This run uses the ASAP7 PDK with modified .lib files. The gates' delay, capacitance and power values were changed, so the results differ from those of the original ASAP7. The other PDK files (.lef, .gds, wire RC) are unchanged.

<file path="config.mk">
export PLATFORM = asap7
export DESIGN_NAME = uart_receiver
export DESIGN_NICKNAME = d
export VERILOG_FILES = /design/src/rtl/uart_receiver.sv
export SDC_FILE = /design/constraint.sdc
export NUM_CORES = 1
export LEC_CHECK = 0
export BC_NLDM_LIB_FILES = /design/modified/asap7sc7p5t_AO_RVT_FF_nldm_211120.lib /design/modified/asap7sc7p5t_INVBUF_RVT_FF_nldm_220122.lib /design/modified/asap7sc7p5t_OA_RVT_FF_nldm_211120.lib /design/modified/asap7sc7p5t_SIMPLE_RVT_FF_nldm_211120.lib /design/modified/asap7sc7p5t_SEQ_RVT_FF_nldm_220123.lib
export BUFFER_PORTS_ARGS = -buffer_cell BUFx4_ASAP7_75t_R
export CAP_MARGIN = 20
export CORE_MARGIN = 1.2
export CORE_UTILIZATION = 30
export CORNER = BC
export DETAILED_ROUTE_END_ITERATION = 12
export PLACE_DENSITY = 0.5
export SETUP_SLACK_MARGIN = 15.0
export SLEW_MARGIN = 20
export SYNTH_ARGS = -nofsm -noshare
export SYNTH_HDL_FRONTEND = slang
export SYNTH_SLANG_ARGS = --single-unit
</file>
<file path="constraint.sdc">
# times in ps, capacitances in fF
create_clock -name clk -period 190 [get_ports clk]
set_clock_uncertainty 20 [all_clocks]
set_input_delay 38 -clock clk [delete_from_list [all_inputs] [get_ports clk]]
set_output_delay 38 -clock clk [all_outputs]
set_load 5 [all_outputs]
</file>
<file path="src/rtl/uart_receiver.sv">
// UART receiver: oversampled start validation, mid-bit sampling, framing check.
module uart_receiver #(
  parameter int unsigned DATA_BITS  = 8,
  parameter int unsigned OVERSAMPLE = 16
) (
  input  logic                 clk,
  input  logic                 reset,
  input  logic                 uart_rx,
  input  logic                 sample_tick,
  output logic [DATA_BITS-1:0] data,
  output logic                 data_valid,
  output logic                 framing_error,
  output logic                 busy
);

  localparam int unsigned TICK_W = $clog2(OVERSAMPLE);
  localparam int unsigned BIT_W  = $clog2(DATA_BITS) + 1;

  localparam logic [TICK_W-1:0] TICK_MID = TICK_W'(OVERSAMPLE / 2 - 1);
  localparam logic [TICK_W-1:0] TICK_END = TICK_W'(OVERSAMPLE - 1);
  localparam logic [BIT_W-1:0]  BIT_LAST = BIT_W'(DATA_BITS - 1);

  typedef enum logic [2:0] {
    S_IDLE,
    S_START,
    S_DATA,
    S_STOP,
    S_BREAK
  } state_t;

  state_t state, state_next;

  logic rx_meta, rx_s;

  logic [TICK_W-1:0]    tick_cnt, tick_cnt_next;
  logic [BIT_W-1:0]     bit_cnt, bit_cnt_next;
  logic [DATA_BITS-1:0] shift, shift_next;
  logic [DATA_BITS-1:0] data_next;
  logic                 data_valid_next, framing_error_next, busy_next;

  logic tick_at_mid, tick_at_end;

  assign tick_at_mid = (tick_cnt == TICK_MID);
  assign tick_at_end = (tick_cnt == TICK_END);

  // Two-flop synchroniser; idles high so reset does not look like a start bit.
  always_ff @(posedge clk) begin
    if (reset) begin
      rx_meta <= 1'b1;
      rx_s    <= 1'b1;
    end else begin
      rx_meta <= uart_rx;
      rx_s    <= rx_meta;
    end
  end

  // State register.
  always_ff @(posedge clk) begin
    if (reset) state <= S_IDLE;
    else       state <= state_next;
  end

  // Next-state logic; only ticks move the FSM.
  always_comb begin
    state_next = state;
    if (sample_tick) begin
      case (state)
        S_IDLE:  if (!rx_s) state_next = S_START;
        S_START: if (tick_at_mid) state_next = rx_s ? S_IDLE : S_DATA;
        S_DATA:  if (tick_at_end && (bit_cnt == BIT_LAST)) state_next = S_STOP;
        S_STOP:  if (tick_at_end) state_next = rx_s ? S_IDLE : S_BREAK;
        S_BREAK: if (rx_s) state_next = S_IDLE;
        default: state_next = S_IDLE;
      endcase
    end
  end

  // Counter, shift register and strobe next values.
  always_comb begin
    tick_cnt_next      = tick_cnt;
    bit_cnt_next       = bit_cnt;
    shift_next         = shift;
    data_next          = data;
    data_valid_next    = 1'b0;
    framing_error_next = 1'b0;
    busy_next          = (state_next != S_IDLE);
    if (sample_tick) begin
      case (state)
        S_IDLE: begin
          tick_cnt_next = '0;
          bit_cnt_next  = '0;
        end
        S_START: begin
          tick_cnt_next = tick_at_mid ? '0 : tick_cnt + TICK_W'(1);
          bit_cnt_next  = '0;
        end
        S_DATA: begin
          if (tick_at_end) begin
            shift_next    = {rx_s, shift[DATA_BITS-1:1]};
            tick_cnt_next = '0;
            bit_cnt_next  = bit_cnt + BIT_W'(1);
          end else begin
            tick_cnt_next = tick_cnt + TICK_W'(1);
          end
        end
        S_STOP: begin
          if (tick_at_end) begin
            tick_cnt_next = '0;
            if (rx_s) begin
              data_next       = shift;
              data_valid_next = 1'b1;
            end else begin
              framing_error_next = 1'b1;
            end
          end else begin
            tick_cnt_next = tick_cnt + TICK_W'(1);
          end
        end
        default: tick_cnt_next = '0;
      endcase
    end
  end

  // Datapath and registered outputs.
  always_ff @(posedge clk) begin
    if (reset) begin
      tick_cnt      <= '0;
      bit_cnt       <= '0;
      shift         <= '0;
      data          <= '0;
      data_valid    <= 1'b0;
      framing_error <= 1'b0;
      busy          <= 1'b0;
    end else begin
      tick_cnt      <= tick_cnt_next;
      bit_cnt       <= bit_cnt_next;
      shift         <= shift_next;
      data          <= data_next;
      data_valid    <= data_valid_next;
      framing_error <= framing_error_next;
      busy          <= busy_next;
    end
  end

endmodule

</file>
<file path="asap7_excerpts/config.mk">
# Excerpt of asap7/config.mk
# A value set with ?= is a default, which the design's own settings replace.
export DONT_USE_CELLS          = *x1p*_ASAP7* *xp*_ASAP7*
export DONT_USE_CELLS          += SDF* ICG*
export IO_PLACER_H             ?= M4
export IO_PLACER_V             ?= M5
export PLACE_DENSITY ?= 0.60
export MIN_ROUTING_LAYER       ?= M2
export MIN_CLK_ROUTING_LAYER   ?= M4
export MAX_ROUTING_LAYER       ?= M7
</file>
<file path="asap7_excerpts/tech.lef">
# Excerpt of asap7/lef/asap7_tech_1x_201209.lef
LAYER M2
  TYPE ROUTING ;
  DIRECTION HORIZONTAL ;
  WIDTH 0.018 ;
  PITCH 0.045 0.036 ;
END M2
LAYER M3
  TYPE ROUTING ;
  DIRECTION VERTICAL ;
  PITCH 0.036 ;
  WIDTH 0.018 ;
END M3
LAYER M4
  TYPE ROUTING ;
  DIRECTION HORIZONTAL ;
  PITCH 0.048 ;
  WIDTH 0.024 ;
END M4
LAYER M5
  TYPE ROUTING ;
  DIRECTION VERTICAL ;
  PITCH 0.048 ;
  WIDTH 0.024 ;
END M5
LAYER M6
  TYPE ROUTING ;
  DIRECTION HORIZONTAL ;
  PITCH 0.064 ;
  WIDTH 0.032 ;
END M6
LAYER M7
  TYPE ROUTING ;
  DIRECTION VERTICAL ;
  PITCH 0.064 ;
  WIDTH 0.032 ;
  TYPE ROUTING ;
  DIRECTION VERTICAL ;
END M7
# Excerpt of asap7/lef/asap7sc7p5t_28_R_1x_220121a.lef
SITE asap7sc7p5t
  CLASS CORE ;
  SIZE 0.054 BY 0.270 ;
END asap7sc7p5t
</file>
<file path="asap7_excerpts/setRC.tcl">
# Excerpt of asap7/setRC.tcl
# kohm/um and fF/um, for estimates until the routed wires are extracted.
set_layer_rc -layer M2 -resistance 4.62311E-02 -capacitance 1.84542E-01
set_layer_rc -layer M3 -resistance 3.63251E-02 -capacitance 1.53955E-01
set_layer_rc -layer M4 -resistance 2.03083E-02 -capacitance 1.89434E-01
set_layer_rc -layer M5 -resistance 1.93005E-02 -capacitance 1.71593E-01
set_layer_rc -layer M6 -resistance 1.18619E-02 -capacitance 1.76146E-01
set_layer_rc -layer M7 -resistance 1.25311E-02 -capacitance 1.47030E-01
set_wire_rc -signal -resistance 3.23151E-02 -capacitance 1.73323E-01
set_wire_rc -clock -resistance 5.13971E-02 -capacitance 1.44549E-01
</file>
<file path="asap7_excerpts/modified/cells.lib">
/* Modified .lib (not the original ASAP7 values) */
/* An excerpt, not the whole library; the values are the modified ones that the flow read. Cells:
   for some kinds of gate, the type with the most total area after synthesis of the first run. It
   also covers part of the worst setup path after layout of the first run. Delay tables are given
   for some arcs of that path, cut to the rows and columns near its slews and loads. Where several
   tables fit an arc's edges, the slowest sets its delay; tables that set no delay on this path are
   left out. Further tables are examples, with their first few index points only. Units and nominal
   conditions, the same in each file, are given once. Other cells, attributes and tables are
   omitted. */
/* /design/modified/asap7sc7p5t_AO_RVT_FF_nldm_211120.lib (modified) */
library (asap7sc7p5t_AO_RVT_FF_nldm_211120) {
  delay_model : table_lookup;
  capacitive_load_unit (1,ff);
  leakage_power_unit : "1pW";
  time_unit : "1ps";
  voltage_unit : "1V";
  input_threshold_pct_fall : 50;
  input_threshold_pct_rise : 50;
  nom_voltage : 0.77;
  output_threshold_pct_fall : 50;
  output_threshold_pct_rise : 50;
  slew_lower_threshold_pct_fall : 10;
  slew_lower_threshold_pct_rise : 10;
  slew_upper_threshold_pct_fall : 90;
  slew_upper_threshold_pct_rise : 90;
  lu_table_template (delay_template_7x7_x1) {
    variable_1 : input_net_transition;
    variable_2 : total_output_net_capacitance;
  }
  cell (AO21x1_ASAP7_75t_R) {
    area : 0.08748;
    leakage_power () {
      value : 33.6262;
    }
    pin (Y) {
      direction : output;
      function : "(A1 * A2) + (B)";
      max_capacitance : 46.08;
      timing () {
        related_pin : "A1";
        timing_sense : positive_unate;
        timing_type : combinational;
        cell_rise (delay_template_7x7_x1) {
          index_1 ("5, 10");
          index_2 ("0.72, 1.44");
          values ( \
            "13.6591, 16.1789", \
            "14.6317, 17.1556" \
          );
        }
      }
    }
    pin (A1) {
      direction : input;
      capacitance : 0.415405;
      rise_capacitance : 0.415405;
      fall_capacitance : 0.40977;
    }
    pin (A2) {
      direction : input;
      capacitance : 0.424896;
      rise_capacitance : 0.424896;
      fall_capacitance : 0.424781;
    }
    pin (B) {
      direction : input;
      capacitance : 0.42509;
      rise_capacitance : 0.419968;
      fall_capacitance : 0.42509;
    }
  }
}
/* /design/modified/asap7sc7p5t_INVBUF_RVT_FF_nldm_220122.lib (modified) */
library (asap7sc7p5t_INVBUF_RVT_FF_nldm_211120) {
  lu_table_template (delay_template_7x7_x1) {
    variable_1 : input_net_transition;
    variable_2 : total_output_net_capacitance;
  }
  cell (BUFx6f_ASAP7_75t_R) {
    area : 0.1458;
    leakage_power () {
      value : 153.949;
    }
    pin (Y) {
      direction : output;
      function : "A";
      max_capacitance : 184.32;
      timing () {
        related_pin : "A";
        timing_sense : positive_unate;
        timing_type : combinational;
        cell_rise (delay_template_7x7_x1) {
          index_1 ("5, 10, 20");
          index_2 ("2.88, 5.76");
          values ( \
            "11.8504, 13.651", \
            "13.5205, 15.312", \
            "16.2078, 18.0201" \
          );
        }
      }
    }
    pin (A) {
      direction : input;
      capacitance : 1.27983;
      rise_capacitance : 1.27983;
      fall_capacitance : 1.27644;
    }
  }
  cell (INVx1_ASAP7_75t_R) {
    area : 0.04374;
    leakage_power () {
      value : 11.4157;
    }
    pin (Y) {
      direction : output;
      function : "!A";
      max_capacitance : 46.08;
      timing () {
        related_pin : "A";
        timing_sense : negative_unate;
        timing_type : combinational;
        cell_rise (delay_template_7x7_x1) {
          index_1 ("5, 10, 20");
          index_2 ("0.72, 1.44");
          values ( \
            "5.35398, 7.38976", \
            "6.87759, 9.12331", \
            "9.03379, 12.0168" \
          );
        }
      }
    }
    pin (A) {
      direction : input;
      capacitance : 0.581159;
      rise_capacitance : 0.581126;
      fall_capacitance : 0.581159;
    }
  }
}
/* /design/modified/asap7sc7p5t_OA_RVT_FF_nldm_211120.lib (modified) */
library (asap7sc7p5t_OA_RVT_FF_nldm_211120) {
  lu_table_template (delay_template_7x7_x1) {
    variable_1 : input_net_transition;
    variable_2 : total_output_net_capacitance;
  }
  power_lut_template (power_template_7x7_x1) {
    variable_1 : input_transition_time;
    variable_2 : total_output_net_capacitance;
  }
  cell (OA211x2_ASAP7_75t_R) {
    area : 0.11664;
    leakage_power () {
      value : 38.4545;
    }
    pin (Y) {
      direction : output;
      function : "(A1 * B * C) + (A2 * B * C)";
      max_capacitance : 92.16;
      timing () {
        related_pin : "C";
        timing_sense : positive_unate;
        timing_type : combinational;
        when : "(A1 * !A2 * B)";
        cell_rise (delay_template_7x7_x1) {
          index_1 ("5, 10");
          index_2 ("1.44, 2.88, 5.76");
          values ( \
            "18.7707, 21.4504, 25.8941", \
            "19.4976, 22.1769, 26.6205" \
          );
        }
      }
      internal_power () {
        related_pin : "C";
        when : "(!A1 * A2 * B)";
        rise_power (power_template_7x7_x1) {
          index_1 ("5, 10, 20");
          index_2 ("1.44, 2.88");
          values ( \
            "0.278152, 0.285423", \
            "0.275572, 0.282598", \
            "0.272371, 0.278306" \
          );
        }
      }
    }
    pin (A1) {
      direction : input;
      capacitance : 0.487049;
      rise_capacitance : 0.482975;
      fall_capacitance : 0.487049;
    }
    pin (A2) {
      direction : input;
      capacitance : 0.513377;
      rise_capacitance : 0.51306;
      fall_capacitance : 0.513377;
    }
    pin (B) {
      direction : input;
      capacitance : 0.393315;
      rise_capacitance : 0.393315;
      fall_capacitance : 0.387262;
    }
    pin (C) {
      direction : input;
      capacitance : 0.402535;
      rise_capacitance : 0.402535;
      fall_capacitance : 0.395228;
    }
  }
}
/* /design/modified/asap7sc7p5t_SIMPLE_RVT_FF_nldm_211120.lib (modified) */
library (asap7sc7p5t_SIMPLE_RVT_FF_nldm_250407) {
  lu_table_template (delay_template_7x7) {
    variable_1 : input_net_transition;
    variable_2 : total_output_net_capacitance;
  }
  power_lut_template (power_template_7x7) {
    variable_1 : input_transition_time;
    variable_2 : total_output_net_capacitance;
  }
  cell (AND2x2_ASAP7_75t_R) {
    area : 0.08748;
    cell_leakage_power : 31.9863;
    leakage_power () {
      value : 31.9863;
    }
    pin (Y) {
      direction : output;
      function : "(A * B)";
      max_capacitance : 92.16;
      timing () {
        related_pin : "A";
        timing_sense : positive_unate;
        timing_type : combinational;
        cell_rise (delay_template_7x7) {
          index_1 ("5, 10");
          index_2 ("1.44, 2.88");
          values ( \
            "13.7802, 16.1398", \
            "14.7, 17.0573" \
          );
        }
      }
    }
    pin (A) {
      direction : input;
      capacitance : 0.554216;
      rise_capacitance : 0.554216;
      fall_capacitance : 0.543151;
    }
    pin (B) {
      direction : input;
      capacitance : 0.565471;
      rise_capacitance : 0.564616;
      fall_capacitance : 0.565471;
    }
  }
  cell (NAND2x1_ASAP7_75t_R) {
    area : 0.08748;
    cell_leakage_power : 39.4323;
    leakage_power () {
      value : 39.4323;
    }
    pin (Y) {
      direction : output;
      function : "(!A) + (!B)";
      max_capacitance : 46.08;
      timing () {
        related_pin : "A";
        timing_sense : negative_unate;
        timing_type : combinational;
        cell_rise (delay_template_7x7) {
          index_1 ("10, 20, 40");
          index_2 ("0.72, 1.44");
          values ( \
            "7.51518, 9.12656", \
            "9.83544, 11.7527", \
            "13.194, 15.6581" \
          );
        }
      }
      internal_power () {
        related_pin : "B";
        rise_power (power_template_7x7) {
          index_1 ("5, 10");
          index_2 ("0.72, 1.44, 2.88");
          values ( \
            "0.440286, 0.481375, 0.518971", \
            "0.401567, 0.437216, 0.478681" \
          );
        }
      }
    }
    pin (A) {
      direction : input;
      capacitance : 1.11135;
      rise_capacitance : 1.11135;
      fall_capacitance : 1.07667;
    }
    pin (B) {
      direction : input;
      capacitance : 1.11297;
      rise_capacitance : 1.11131;
      fall_capacitance : 1.11297;
    }
  }
  cell (NOR2x1_ASAP7_75t_R) {
    area : 0.08748;
    cell_leakage_power : 19.2666;
    leakage_power () {
      value : 19.2666;
    }
    pin (Y) {
      direction : output;
      function : "(!A * !B)";
      max_capacitance : 46.08;
      timing () {
        related_pin : "A";
        timing_sense : negative_unate;
        timing_type : combinational;
        cell_rise (delay_template_7x7) {
          index_1 ("5, 10");
          index_2 ("0.72, 1.44, 2.88");
          values ( \
            "8.30596, 10.6185, 15.1415", \
            "9.79789, 12.1842, 16.7298" \
          );
        }
      }
    }
    pin (A) {
      direction : input;
      capacitance : 1.02407;
      rise_capacitance : 0.989585;
      fall_capacitance : 1.02407;
    }
    pin (B) {
      direction : input;
      capacitance : 1.03794;
      rise_capacitance : 1.03794;
      fall_capacitance : 1.0361;
    }
  }
  cell (OR3x1_ASAP7_75t_R) {
    area : 0.08748;
    cell_leakage_power : 30.5788;
    leakage_power () {
      value : 30.5788;
    }
    pin (Y) {
      direction : output;
      function : "(A) + (B) + (C)";
      max_capacitance : 46.08;
    }
    pin (A) {
      direction : input;
      capacitance : 0.640621;
      rise_capacitance : 0.640621;
      fall_capacitance : 0.639418;
    }
    pin (B) {
      direction : input;
      capacitance : 0.600923;
      rise_capacitance : 0.589431;
      fall_capacitance : 0.600923;
    }
    pin (C) {
      direction : input;
      capacitance : 0.633343;
      rise_capacitance : 0.6205;
      fall_capacitance : 0.633343;
    }
  }
  cell (OR3x2_ASAP7_75t_R) {
    area : 0.10206;
    pin (Y) {
      direction : output;
      function : "(A) + (B) + (C)";
      max_capacitance : 92.16;
      timing () {
        related_pin : "A";
        timing_sense : positive_unate;
        timing_type : combinational;
        cell_fall (delay_template_7x7) {
          index_1 ("5, 10, 20");
          index_2 ("2.88, 5.76");
          values ( \
            "20.7825, 24.6119", \
            "21.7628, 25.5936", \
            "24.0668, 27.8914" \
          );
        }
      }
    }
    pin (A) {
      direction : input;
      capacitance : 0.64148;
      rise_capacitance : 0.64148;
      fall_capacitance : 0.640465;
    }
    pin (B) {
      direction : input;
      capacitance : 0.600871;
      rise_capacitance : 0.589266;
      fall_capacitance : 0.600871;
    }
    pin (C) {
      direction : input;
      capacitance : 0.63054;
      rise_capacitance : 0.617761;
      fall_capacitance : 0.63054;
    }
  }
  cell (OR3x4_ASAP7_75t_R) {
    area : 0.13122;
    pin (Y) {
      direction : output;
      function : "(A) + (B) + (C)";
      max_capacitance : 184.32;
      timing () {
        related_pin : "C";
        timing_sense : positive_unate;
        timing_type : combinational;
        cell_fall (delay_template_7x7) {
          index_1 ("5, 10, 20");
          index_2 ("2.88, 5.76");
          values ( \
            "27.6766, 30.421", \
            "28.4361, 31.1787", \
            "29.7987, 32.5412" \
          );
        }
      }
    }
    pin (A) {
      direction : input;
      capacitance : 0.641358;
      rise_capacitance : 0.641358;
      fall_capacitance : 0.640464;
    }
    pin (B) {
      direction : input;
      capacitance : 0.601044;
      rise_capacitance : 0.589305;
      fall_capacitance : 0.601044;
    }
    pin (C) {
      direction : input;
      capacitance : 0.629429;
      rise_capacitance : 0.617072;
      fall_capacitance : 0.629429;
    }
  }
  cell (OR4x1_ASAP7_75t_R) {
    area : 0.10206;
    pin (Y) {
      direction : output;
      function : "(A) + (B) + (C) + (D)";
      max_capacitance : 46.08;
      timing () {
        related_pin : "C";
        timing_sense : positive_unate;
        timing_type : combinational;
        cell_fall (delay_template_7x7) {
          index_1 ("10, 20, 40");
          index_2 ("1.44, 2.88");
          values ( \
            "23.3065, 27.1214", \
            "24.7349, 28.55", \
            "27.2325, 31.0954" \
          );
        }
      }
    }
    pin (A) {
      direction : input;
      capacitance : 0.643791;
      rise_capacitance : 0.643791;
      fall_capacitance : 0.642272;
    }
    pin (B) {
      direction : input;
      capacitance : 0.601372;
      rise_capacitance : 0.590101;
      fall_capacitance : 0.601372;
    }
    pin (C) {
      direction : input;
      capacitance : 0.600087;
      rise_capacitance : 0.587673;
      fall_capacitance : 0.600087;
    }
    pin (D) {
      direction : input;
      capacitance : 0.617834;
      rise_capacitance : 0.604337;
      fall_capacitance : 0.617834;
    }
  }
  cell (XOR2x2_ASAP7_75t_R) {
    area : 0.16038;
    cell_leakage_power : 108.827;
    leakage_power () {
      value : 108.827;
    }
    pin (Y) {
      direction : output;
      function : "(A * !B) + (!A * B)";
      max_capacitance : 92.16;
      timing () {
        related_pin : "A";
        timing_sense : non_unate;
        timing_type : combinational;
        cell_rise (delay_template_7x7) {
          index_1 ("5, 10, 20");
          index_2 ("1.44, 2.88, 5.76");
          values ( \
            "19.7156, 21.9221, 25.6782", \
            "20.9679, 23.178, 26.9333", \
            "23.1459, 25.3578, 29.1156" \
          );
        }
      }
    }
    pin (A) {
      direction : input;
      capacitance : 0.836494;
      rise_capacitance : 0.771724;
      fall_capacitance : 0.836494;
    }
    pin (B) {
      direction : input;
      capacitance : 0.908662;
      rise_capacitance : 0.908662;
      fall_capacitance : 0.903168;
    }
  }
}
/* /design/modified/asap7sc7p5t_SEQ_RVT_FF_nldm_220123.lib (modified) */
library (asap7sc7p5t_SEQ_RVT_FF_nldm_220123) {
  lu_table_template (delay_template_7x7) {
    variable_1 : input_net_transition;
    variable_2 : total_output_net_capacitance;
  }
  power_lut_template (passive_power_template_7x1) {
    variable_1 : input_transition_time;
  }
  cell (DFFHQNx1_ASAP7_75t_R) {
    area : 0.2916;
    leakage_power () {
      value : 72.335;
    }
    pin (QN) {
      direction : output;
      function : "IQN";
      max_capacitance : 46.08;
    }
    pin (CLK) {
      direction : input;
      capacitance : 0.475029;
      rise_capacitance : 0.470879;
      fall_capacitance : 0.475029;
      internal_power () {
        when : "(!D * !QN)";
        fall_power (passive_power_template_7x1) {
          index_1 ("5, 10, 20");
          values ( \
            "1.1387, 1.12951, 1.12133" \
          );
        }
      }
    }
    pin (D) {
      direction : input;
      capacitance : 0.565429;
      rise_capacitance : 0.565429;
      fall_capacitance : 0.563523;
    }
    ff (IQN,IQNN) {
      clocked_on : "CLK";
      next_state : "!D";
    }
  }
  cell (DFFHQNx2_ASAP7_75t_R) {
    area : 0.30618;
    pin (QN) {
      direction : output;
      function : "IQN";
      max_capacitance : 92.16;
      timing () {
        related_pin : "CLK";
        timing_sense : non_unate;
        timing_type : rising_edge;
        cell_fall (delay_template_7x7) {
          index_1 ("20, 40");
          index_2 ("1.44, 2.88");
          values ( \
            "49.0487, 53.5806", \
            "53.439, 57.9672" \
          );
        }
      }
    }
    pin (CLK) {
      direction : input;
      capacitance : 0.474983;
      rise_capacitance : 0.470848;
      fall_capacitance : 0.474983;
    }
    pin (D) {
      direction : input;
      capacitance : 0.565613;
      rise_capacitance : 0.565613;
      fall_capacitance : 0.563683;
    }
    ff (IQN,IQNN) {
      clocked_on : "CLK";
      next_state : "!D";
    }
  }
}
</file>
The following results are with the modified .lib, not the original.
Cells and area after synthesis of the first run, for the excerpt's cell types
Instances and area: DFFHQNx1 (number 32, area of all instances 9.331 um^2); OA211x2 (number 19, area of all instances 2.216 um^2); NAND2x1 (number 19, area of all instances 1.662 um^2); INVx1 (number 28, area of all instances 1.225 um^2); AND2x2 (number 9, area of all instances 0.787 um^2); AO21x1 (number 8, area of all instances 0.700 um^2); NOR2x1 (number 5, area of all instances 0.437 um^2); OR3x1 (number 5, area of all instances 0.437 um^2); BUFx6f (number 2, area of all instances 0.292 um^2); OR3x4 (number 2, area of all instances 0.262 um^2); XOR2x2 (number 1, area of all instances 0.160 um^2); OR3x2 (number 1, area of all instances 0.102 um^2); OR4x1 (number 1, area of all instances 0.102 um^2); types not in the excerpt (15) (number 31, area of all instances 3.645 um^2); all cells (number 163, area of all instances 21.360 um^2).

Worst setup path after layout of the first run, arc by arc
Loads are pin plus wire capacitance. Wire resistance can move a delay away from a plain table lookup.

Path kind: register to register. Clock arrival at the launching flip-flop: 39.1 ps.

Arc by arc: DFFHQNx2 (pins CLK -> QN, edge in and out rise -> fall, input wire delay 0.0 ps, input slew 23.9 ps, output load 1.53 fF, arc delay 50.2 ps, output arrival 89.3 ps); OR4x1 (pins C -> Y, edge in and out fall -> fall, input wire delay 0.1 ps, input slew 18.1 ps, output load 2.19 fF, arc delay 26.3 ps, output arrival 115.7 ps); OR3x2 (pins A -> Y, edge in and out fall -> fall, input wire delay 0.3 ps, input slew 14.6 ps, output load 5.40 fF, arc delay 25.8 ps, output arrival 141.7 ps); OR3x4 (pins C -> Y, edge in and out fall -> fall, input wire delay 0.8 ps, input slew 17.5 ps, output load 5.59 fF, arc delay 31.8 ps, output arrival 174.4 ps); NAND2x1 (pins A -> Y, edge in and out fall -> rise, input wire delay 0.3 ps, input slew 15.0 ps, output load 0.47 fF, arc delay 8.1 ps, output arrival 182.7 ps); OA211x2 (pins C -> Y, edge in and out rise -> rise, input wire delay 0.0 ps, input slew 8.1 ps, output load 0.78 fF, arc delay 18.0 ps, output arrival 200.8 ps).

Data arrival time: 200.8 ps. Data required time: 201.8 ps. Setup slack: 1.0 ps.

The following results are with the modified .lib, not the original.
==> results of run 1 <==
-- kinds of logic (layout without fill, tap and decap cells) --
group	after synthesis	after routing
AOI/OAI and AO/OA	39	39
xor gates and xnor gates	1	1
buffers and inverters	35	70
DFF	32	32
and+or+nand+nor	56	56
-- routing by layer --
metal  wire length (um)  global-route usage  up-vias  part of all wire
M1                    -                   -      607                 -
M2                  154              0.0862      762              0.43
M3                  169              0.0713       43              0.47
M4                   25              0.0199        9             0.070
M5                    8              0.0127        0             0.022
M6                    0                   0        0                 0
M7                    0                   0        -                 0
-- power breakdown --
part           switching [mW]  internal [mW]
Clock                  0.0900          0.163
Combinational          0.0199         0.0254
Sequential            0.00277          0.399
-- flip-flops by register name, indices dropped and copies added (netlist names) --
signal,cells
rx_meta,1
data,8
bit_cnt,4
state,3
shift,8
busy,1
framing_error,1
tick_cnt,4
rx_s,1
data_valid,1
-- cells in the final DEF, fill, tap and decap left out, types with 2 or more instances in the layout --
master and count:
NOR2x1 4, OAI21x1 3, OA21x2 6, BUFx4f 2
NOR3x2 2, BUFx3 15, AO21x1 8, OR2x2 2
BUFx4 6, OR3x1 5, DFFHQNx1 29, BUFx2 9
BUFx6f 7, OR3x4 2, NAND2x1 19, OA211x2 19
INVx2 4, AND3x1 3, INVx1 24, AND4x1 4
DFFHQNx2 3, AND2x2 9
-- area by class of cell --
type,instances,area (um2),area share
tap,60,1.75,0.0644
clock buffer,7,0.919,0.0338
inverter,28,1.28,0.0472
sequential,32,9.37,0.345
multi-input combinational,96,10.3,0.379
clock inverter,1,0.0729,0.00268
timing repair buffer,34,3.47,0.128
-- final timing paths --
kind,cells past startpoint,slack [ps],startpoint,to
max,5,1,tick_cnt[0],data[2]
min,3,4,uart_rx,rx_meta
max reg2reg,5,1,tick_cnt[0],data[2]
min reg2reg,1,13,rx_meta,rx_s
-- worst reg2reg max path, stage delays in order (launching register included) --
cell and delay, ps:
DFFHQNx2 50, OR4x1 26, OR3x2 26, OR3x4 33, NAND2x1 8, OA211x2 18
-- repair_timing --
item	CTS	global route
hold buffers	3	1
setup endpoints to repair	27	30
pin swaps	1	3
endpoints found under the hold margin	4	1
setup buffers	4	0
resized for setup	6	13
-- metrics by stage --
stage	std cells	setup TNS (ps)	area, um2	setup WS [ps]	utilization
after global placement	242	0	25.0	1.50	0.369
after floorplan	163	-43.4	21.5	-5.77	-
after CTS	257	0	26.8	2.42	0.395
final	258	0	27.2	0.956	0.401
after detailed placement	242	-0.916	25.0	-0.793	0.369
after global routing	258	-8.27	27.2	-3.30	0.401
==> impl_metrics.tcl, run 1 <==
set metrics [dict create \
    drtPass1Iterations 2 \
    synth_area_leaders "DFFHQNx1 44%, OA211x2 10%, NAND2x1 7.8%, INVx1 5.7%, AND2x2 3.7%" \
    setup_violations 0 \
    cts_tree "built" \
    hold_path.class "in2reg" \
    vias 1421 \
    drc 0 \
    cp.arrival_ps 201 \
    dr.first_iter.drc_count 63 \
    insertedDiodeCount 0 \
    dp_hpwl_um 266 \
    cp.required_ps 202 \
    ys_seq_area_frac 0.437 \
    clock_path_buffers 2 \
    dieWidth_um 10.8 \
    syn_inst 163 \
    hold_slack_ps 4.11 \
    first_global_vias 1392 \
    synthXorXnorAreaFrac 0.00751 \
    root_buffer "BUFx2" \
    grt_pass1_wl_um 603 \
    finalPower_mw 0.701 \
    htree_num_levels 2 \
    yosysMostFrequentCell "DFFHQNx1" \
    syn2layout_area_growth_pct 27.2 \
    slew_violations 0 \
    clkLatencyLatePin_ps 39 \
    die_h_um 10.8 \
    nNetsFinal 201 \
    synth_compound_area_frac 0.203 \
    hold_viol_final 0 \
    yosysTopAreaCell "DFFHQNx1" \
    grt_use_total 0.0388 \
    ys_top_cells_by_count "32 x DFFHQNx1, 28 x INVx1, 19 x NAND2x1, 19 x OA211x2, 9 x AND2x2" \
    synth_comb_area_leader "simple AND/OR/NAND/NOR gates" \
    worstSetupPathType "reg2reg" \
    ys_seq_elements 32 \
    crit_path_max_incr_delay_ps 50 \
    portBuffers 14 \
    clkTransAtPathRegs_ps 24 \
    ys.warnings.count 1 \
    numCtsBuffers 5 \
    syn_nets 167 \
    ios 15 \
    tightest_slew_ps 56.6 \
    power.leakage_nw 9.19 \
    post-route-period-util 0.995 \
    overflow 0 \
    vdd_drop_max_uv 6820 \
    p_per_area_nw_per_um2 25800 \
    slowest_stage "DFFHQNx2" \
    cpLargestDelayFamily "simple AND/OR/NAND/NOR gates" \
    cts.sinks 32 \
    synthFlopType "DFFHQNx1" \
    synthAdderAreaFrac 0 \
    min_period_ps 189 \
    synthSimpleGateAreaFrac 0.263 \
    dieArea_um2 117 \
    status "completed" \
    setup.worst_path.end_class "register" \
    vias_per_cell 5.51 \
    crit_fanout 6 \
    rsz0062_at_grt "true" \
    final_antenna_net_count 0 \
    fill_cells 327 \
    syn_area_um2 21.4 \
    drive_gt1_frac 0.485 \
    row_count 30 \
    wl_um 358 \
    cp_cell_sequence "OR4x1 > OR3x2 > OR3x4 > NAND2x1 > OA211x2" \
    yosysUniqueCellTypes 28 \
    synthArstFlopShare 0 \
    avgSynthCellArea_um2 0.131 \
    slew_headroom 0.823 \
    avgRoutedWirePerCell_um 1.39 \
    grt_max_degree 23 \
    max_freq_mhz 5290 \
    maxCapViolations 0 \
    cp_num_buf_inv 0 \
    start_kind "register" \
    place.gp.congestion 0.489 \
    synthDominantCellAreaShare 0.437 \
    initial_core_util 0.315 \
    core_area_um2 67.8 \
]
Note: power is estimated with default switching activity, not from simulation.
==> inputs of run 2 (changes only) <==
Settings changed: ABC_AREA set to 1, PLACE_DENSITY 0.5 to 0.49.
The following results are with the modified .lib, not the original.
==> impl_metrics.tcl, run 2 <==
set metrics [dict create \
    fin_cells 322 \
    vias_per_cell 5.33 \
    p_per_area_nw_per_um2 22500 \
    die_h_um 11.5 \
    maxCapViolations 0 \
    tightest_slew_ps 51.1 \
    numCtsBuffers 5 \
    htree_num_levels 2 \
    cp.required_ps 198 \
    dp_hpwl_um 331 \
    syn_inst 209 \
    syn2layout_area_growth_pct 29.4 \
    post-route-period-util 0.953 \
    insertedDiodeCount 0 \
    mostFrequentLayoutCells "41 x NAND2x1, 32 x DFFHQNx1, 29 x INVx1, 28 x BUFx3, 24 x AOI21x1" \
    avgRoutedWirePerCell_um 1.46 \
    root_buffer "BUFx2" \
    ios 15 \
    max_freq_mhz 5520 \
    vdd_drop_max_uv 4320 \
    wl_um 470 \
    yosysMostFrequentCell "NAND2x1" \
    dieArea_um2 133 \
    rsz0062_at_grt "true" \
    portBuffers 14 \
    ys.warnings.count 1 \
    grt_pass1_wl_um 800 \
    crit_fanout 7 \
    final_antenna_net_count 0 \
    core_area_um2 80.8 \
    dr.first_iter.drc_count 32 \
    largestRegisters "data: 8 flops, shift: 8 flops" \
    ys_top_cells_by_count "43 x NAND2x1, 39 x INVx1, 32 x DFFHQNx1" \
    slew_violations 0 \
    initial_core_util 0.310 \
    vias 1715 \
    layout_commonest_cell "NAND2x1" \
    min_period_ps 181 \
    drtPass1Iterations 3 \
    grt_max_degree 15 \
    fin_area_um2 32.4 \
    first_global_vias 1681 \
    row_count 33 \
    overflow 0 \
    placed_area_um2 29.3 \
    yosysTopAreaCell "DFFHQNx1" \
    syn_area_um2 25.0 \
    cp.arrival_ps 190 \
    yosysUniqueCellTypes 22 \
    synth_area_leaders "DFFHQNx1 37%, NAND2x1 15%, AOI21x1 11%, OAI21x1 7.9%, INVx1 6.8%" \
    syn_nets 213 \
    setup_violations 0 \
    nNetsFinal 259 \
    dieWidth_um 11.5 \
    synthDominantCellAreaShare 0.373 \
    drive_gt1_frac 0.344 \
    clock_path_buffers 2 \
    place.gp.congestion 0.498 \
    synthArstFlopShare 0 \
    hold_viol_final 0 \
    drc 0 \
    cts.sinks 32 \
    hold_path.class "in2reg" \
    clkLatencyLatePin_ps 41 \
    start_kind "register" \
    avgSynthCellArea_um2 0.120 \
    ys_seq_area_frac 0.373 \
    power.leakage_nw 10.8 \
    cts_tree "built" \
    worstSetupPathType "reg2reg" \
    placed_cells 297 \
    ys_seq_elements 32 \
    clkTransAtPathRegs_ps 25 \
    slew_headroom 0.840 \
    synthFlopType "DFFHQNx1" \
    setup.worst_path.end_class "register" \
    grt_use_total 0.0467 \
    status "completed" \
]
## run 2: cell types whose count changed in the layout (fill, tap and decap cells not counted), moves of 10 or more
cell,previous run,this run
OR4x1,1,11
AOI21x1,1,24
BUFx3,15,28
OA211x2,19,1
NAND2x1,19,41
OAI21x1,3,17
## run 2: layout make-up
type	instances	area, um2
clock buffers	7	0.919
clock inverters	1	0.0729
fillers	411	48.4
inverters	44	2.22
multi-input cells	126	13.2
flip-flops and latches	32	9.33
well taps	66	1.92
repair buffers	46	4.68
## run 2: final timing paths
| check | startpoint | to | slack [ps] | cells after the start |
|---|---|---|---|---|
| setup / recovery | tick_cnt[0] | shift[1] | 9 | 8 |
| hold / removal | uart_rx | rx_meta | 3 | 3 |
| setup reg to reg | tick_cnt[0] | shift[1] | 9 | 8 |
| hold reg to reg | rx_meta | rx_s | 13 | 1 |
## run 2: cells by family (layout without fill, tap and decap cells)
group	after synthesis	count (layout)	synth area share
simple gates	78	79	0.300
buf+inv	52	98	0.108
compound gates	47	47	0.219
flops	32	32	0.373
## run 2: repair_timing
action                                 in CTS  in global routing
pin swaps                                  11                 15
cloned                                      1                  0
endpoints found under the hold margin       8                  0
hold buffers                                2                  0
setup buffers                               8                  6
gates resized for setup                    13                 18
setup endpoints to repair                  30                 34
## run 2: layer usage
layer	track usage	vias up	wire [um]
M1	-	744	-
M2	0.108	913	206
M3	0.0878	44	225
M4	0.0161	14	25
M5	0.0166	0	13
M6	0	0	0
M7	0	-	0
## run 2: critical path, cell delays in order (launching register included)
cell and delay (ps):
DFFHQNx1 52, NOR2x2 18, NAND2x2 12, INVx4 6
NAND2x2 10, NOR2x2 17, INVx4 15, NAND2x1 7
AOI21x1 9
## run 2: report_power, final
part / total (mW) / switching [mW] / leakage [nW] / internal [mW]
Sequential: 0.402 / 0.00239 / 2.50 / 0.400
Combinational: 0.0682 / 0.0344 / 7.84 / 0.0338
Clock: 0.259 / 0.0952 / 0.473 / 0.164
## run 2: metrics by stage
step | TNS [ps] | hold WS (ps) | utilization | total power [mW] | setup WS [ps]
after floorplan | -16.3 | 11.8 | - | 0.461 | -9.89
after global placement | -0.0417 | 12.0 | 0.362 | 0.478 | -0.0417
after detailed placement | -9.80 | 12.2 | 0.362 | 0.477 | -1.70
after CTS | 0 | 2.67 | 0.390 | 0.730 | 9.48
after global routing | 0 | 1.11 | 0.401 | 0.747 | 2.10
final | 0 | 3.48 | 0.401 | 0.729 | 8.87
==> inputs of run 3 (changes only) <==
Settings changed: TNS_END_PERCENT set to 10.
Clock period 190 ps to 160 ps, I/O delays scaled along.
The following results are with the modified .lib, not the original.
==> impl_metrics.tcl, run 3 (same netlist as run 2, synthesis figures left out) <==
set metrics [dict create \
    largestRegisters "data: 8 flops, shift: 8 flops" \
    worstRegToRegCells 8 \
    slew_violations 0 \
    cp.required_ps 168 \
    cp_num_buf_inv 2 \
    worstSetupPathType "reg2reg" \
    start_kind "register" \
    avgRoutedWirePerCell_um 1.33 \
    setup.worst_path.end_class "register" \
    slowest_stage "DFFHQNx1" \
    finalPower_mw 0.795 \
    insertedDiodeCount 0 \
    hold_path_depth 3 \
    nNetsFinal 270 \
    rsz0062_at_grt "true" \
    fill_cells 418 \
    grt_max_degree 25 \
    syn2layout_area_growth_pct 33.6 \
    min_period_ps 182 \
    slew_headroom 0.894 \
    violations "negative setup slack" \
    dp_hpwl_um 338 \
    ios 15 \
    worstHoldStart "reset" \
    die_h_um 11.5 \
    crit_fanout 4 \
    hold_path.class "in2reg" \
    first_global_vias 1753 \
    initial_core_util 0.310 \
    tightest_slew_ps 33.9 \
    htree_num_levels 2 \
    cp_cell_sequence "NOR2x2 > NAND2x2 > INVx4 > NAND2x2 > NOR2x2 > BUFx6f > OR2x2 > AOI21x1" \
    vias_per_cell 5.11 \
    hold_viol_final 0 \
    power.leakage_nw 11.9 \
    drc 0 \
    clock_path_buffers 2 \
    cp.arrival_ps 189 \
    maxCapViolations 0 \
    max_freq_mhz 5510 \
    row_count 33 \
    numCtsBuffers 5 \
    cpLargestDelayFamily "simple AND/OR/NAND/NOR gates" \
    pre_cts_ws_ps -21.5 \
    post-route-period-util 1.14 \
    status "complete, but fails checks" \
    hold_path_end "data[6]" \
    r2r-end "shift[0]" \
    place.gp.congestion 0.550 \
    layout_commonest_cell "NAND2x1" \
    root_buffer "BUFx2" \
    portBuffers 14 \
    drtPass1Iterations 2 \
    dr.first_iter.drc_count 36 \
    dieArea_um2 133 \
    r2r_start "tick_cnt[0]" \
    p_per_area_nw_per_um2 23800 \
    r2r_setup_slack_ps -22 \
    finalWorstSetupSlack_ps -21.7 \
    multi_input_area_um2 13.2 \
    final_antenna_net_count 0 \
    setup_violations 33 \
    cts_tree "built" \
    dieWidth_um 11.5 \
    mostFrequentLayoutCells "41 x NAND2x1, 36 x BUFx3, 32 x DFFHQNx1, 28 x INVx1, 24 x AOI21x1" \
    overflow 0 \
    clkLatencyLatePin_ps 38 \
    grt_pass1_wl_um 764 \
    register_area_um2 9.33 \
    final_util 0.414 \
    crit_path_max_incr_delay_ps 51 \
    vias 1700 \
    drive_gt1_frac 0.375 \
    cts.sinks 32 \
    wl_um 442 \
    fin_setup_tns_ps -362 \
    clkTransAtPathRegs_ps 23 \
    core_area_um2 80.8 \
    grt_use_total 0.0438 \
    vdd_drop_max_uv 4890 \
]
-- run 3: cell types whose count changed in the layout (fill, tap and decap cells not counted), moves of 2 or more --
cell,previous run,this run
BUFx4f,4,0
BUFx3,28,36
INVx2,12,14
BUFx6f,9,17
-- run 3: layout make-up --
type,count,area share
sequential,32,0.279
tap,66,0.0576
clock inverter,1,0.00218
timing repair buffer,58,0.182
multi-input combinational,125,0.393
inverter,44,0.0659
clock buffer,7,0.0201
-- run 3: how the worst max path moves through the flow --
| stage | from | endpoint | depth (start not counted) |
|---|---|---|---|
| floorplan | tick_cnt[1] | shift[0] | 8 |
| global placement | state[2] | bit_cnt[1] | 8 |
| detailed placement | tick_cnt[0] | shift[0] | 8 |
| CTS | tick_cnt[1] | shift[0] | 8 |
| global route | tick_cnt[0] | shift[0] | 8 |
| finish | tick_cnt[0] | shift[0] | 8 |
-- run 3: what timing repair did --
action,4_1_cts,5_1_grt
cloned,1,0
setup endpoints to repair,41,41
setup buffers,4,1
hold buffers,2,0
gates resized for setup,39,1
endpoints found under the hold margin,1,0
pin swaps,7,4
-- run 3: where the power goes --
part | switching [mW] | internal (mW) | leakage (nW) | total, mW
Sequential | 0.00277 | 0.475 | 2.50 | 0.477
Clock | 0.101 | 0.129 | 0.306 | 0.230
Combinational | 0.0415 | 0.0465 | 9.11 | 0.0880
Total | 0.145 | 0.650 | 11.9 | 0.795
-- run 3: layer usage --
layer  global-route usage  wire length [um]
M7                      0                 0
M6                      0                 0
M5                 0.0126                11
M4                 0.0143                23
M3                 0.0937               225
M2                 0.0907               181
-- run 3: metrics by stage --
stage / instances / cell area (um2) / hold slack (ps)
final: 333 / 33.4 / 3.09
after detailed placement: 317 / 31.1 / 12.4
after floorplan: 209 / 25.0 / 11.8
after global placement: 317 / 31.1 / 12.2
after CTS: 332 / 33.3 / 3.16
after global routing: 333 / 33.4 / 3.11
-- run 3: worst reg2reg max path: cells and delay by family, from the launching register on --
kind,cells,stage delay [ps]
simple gates,5,67
buf+inv,2,25
flops,1,51
compound gates,1,8
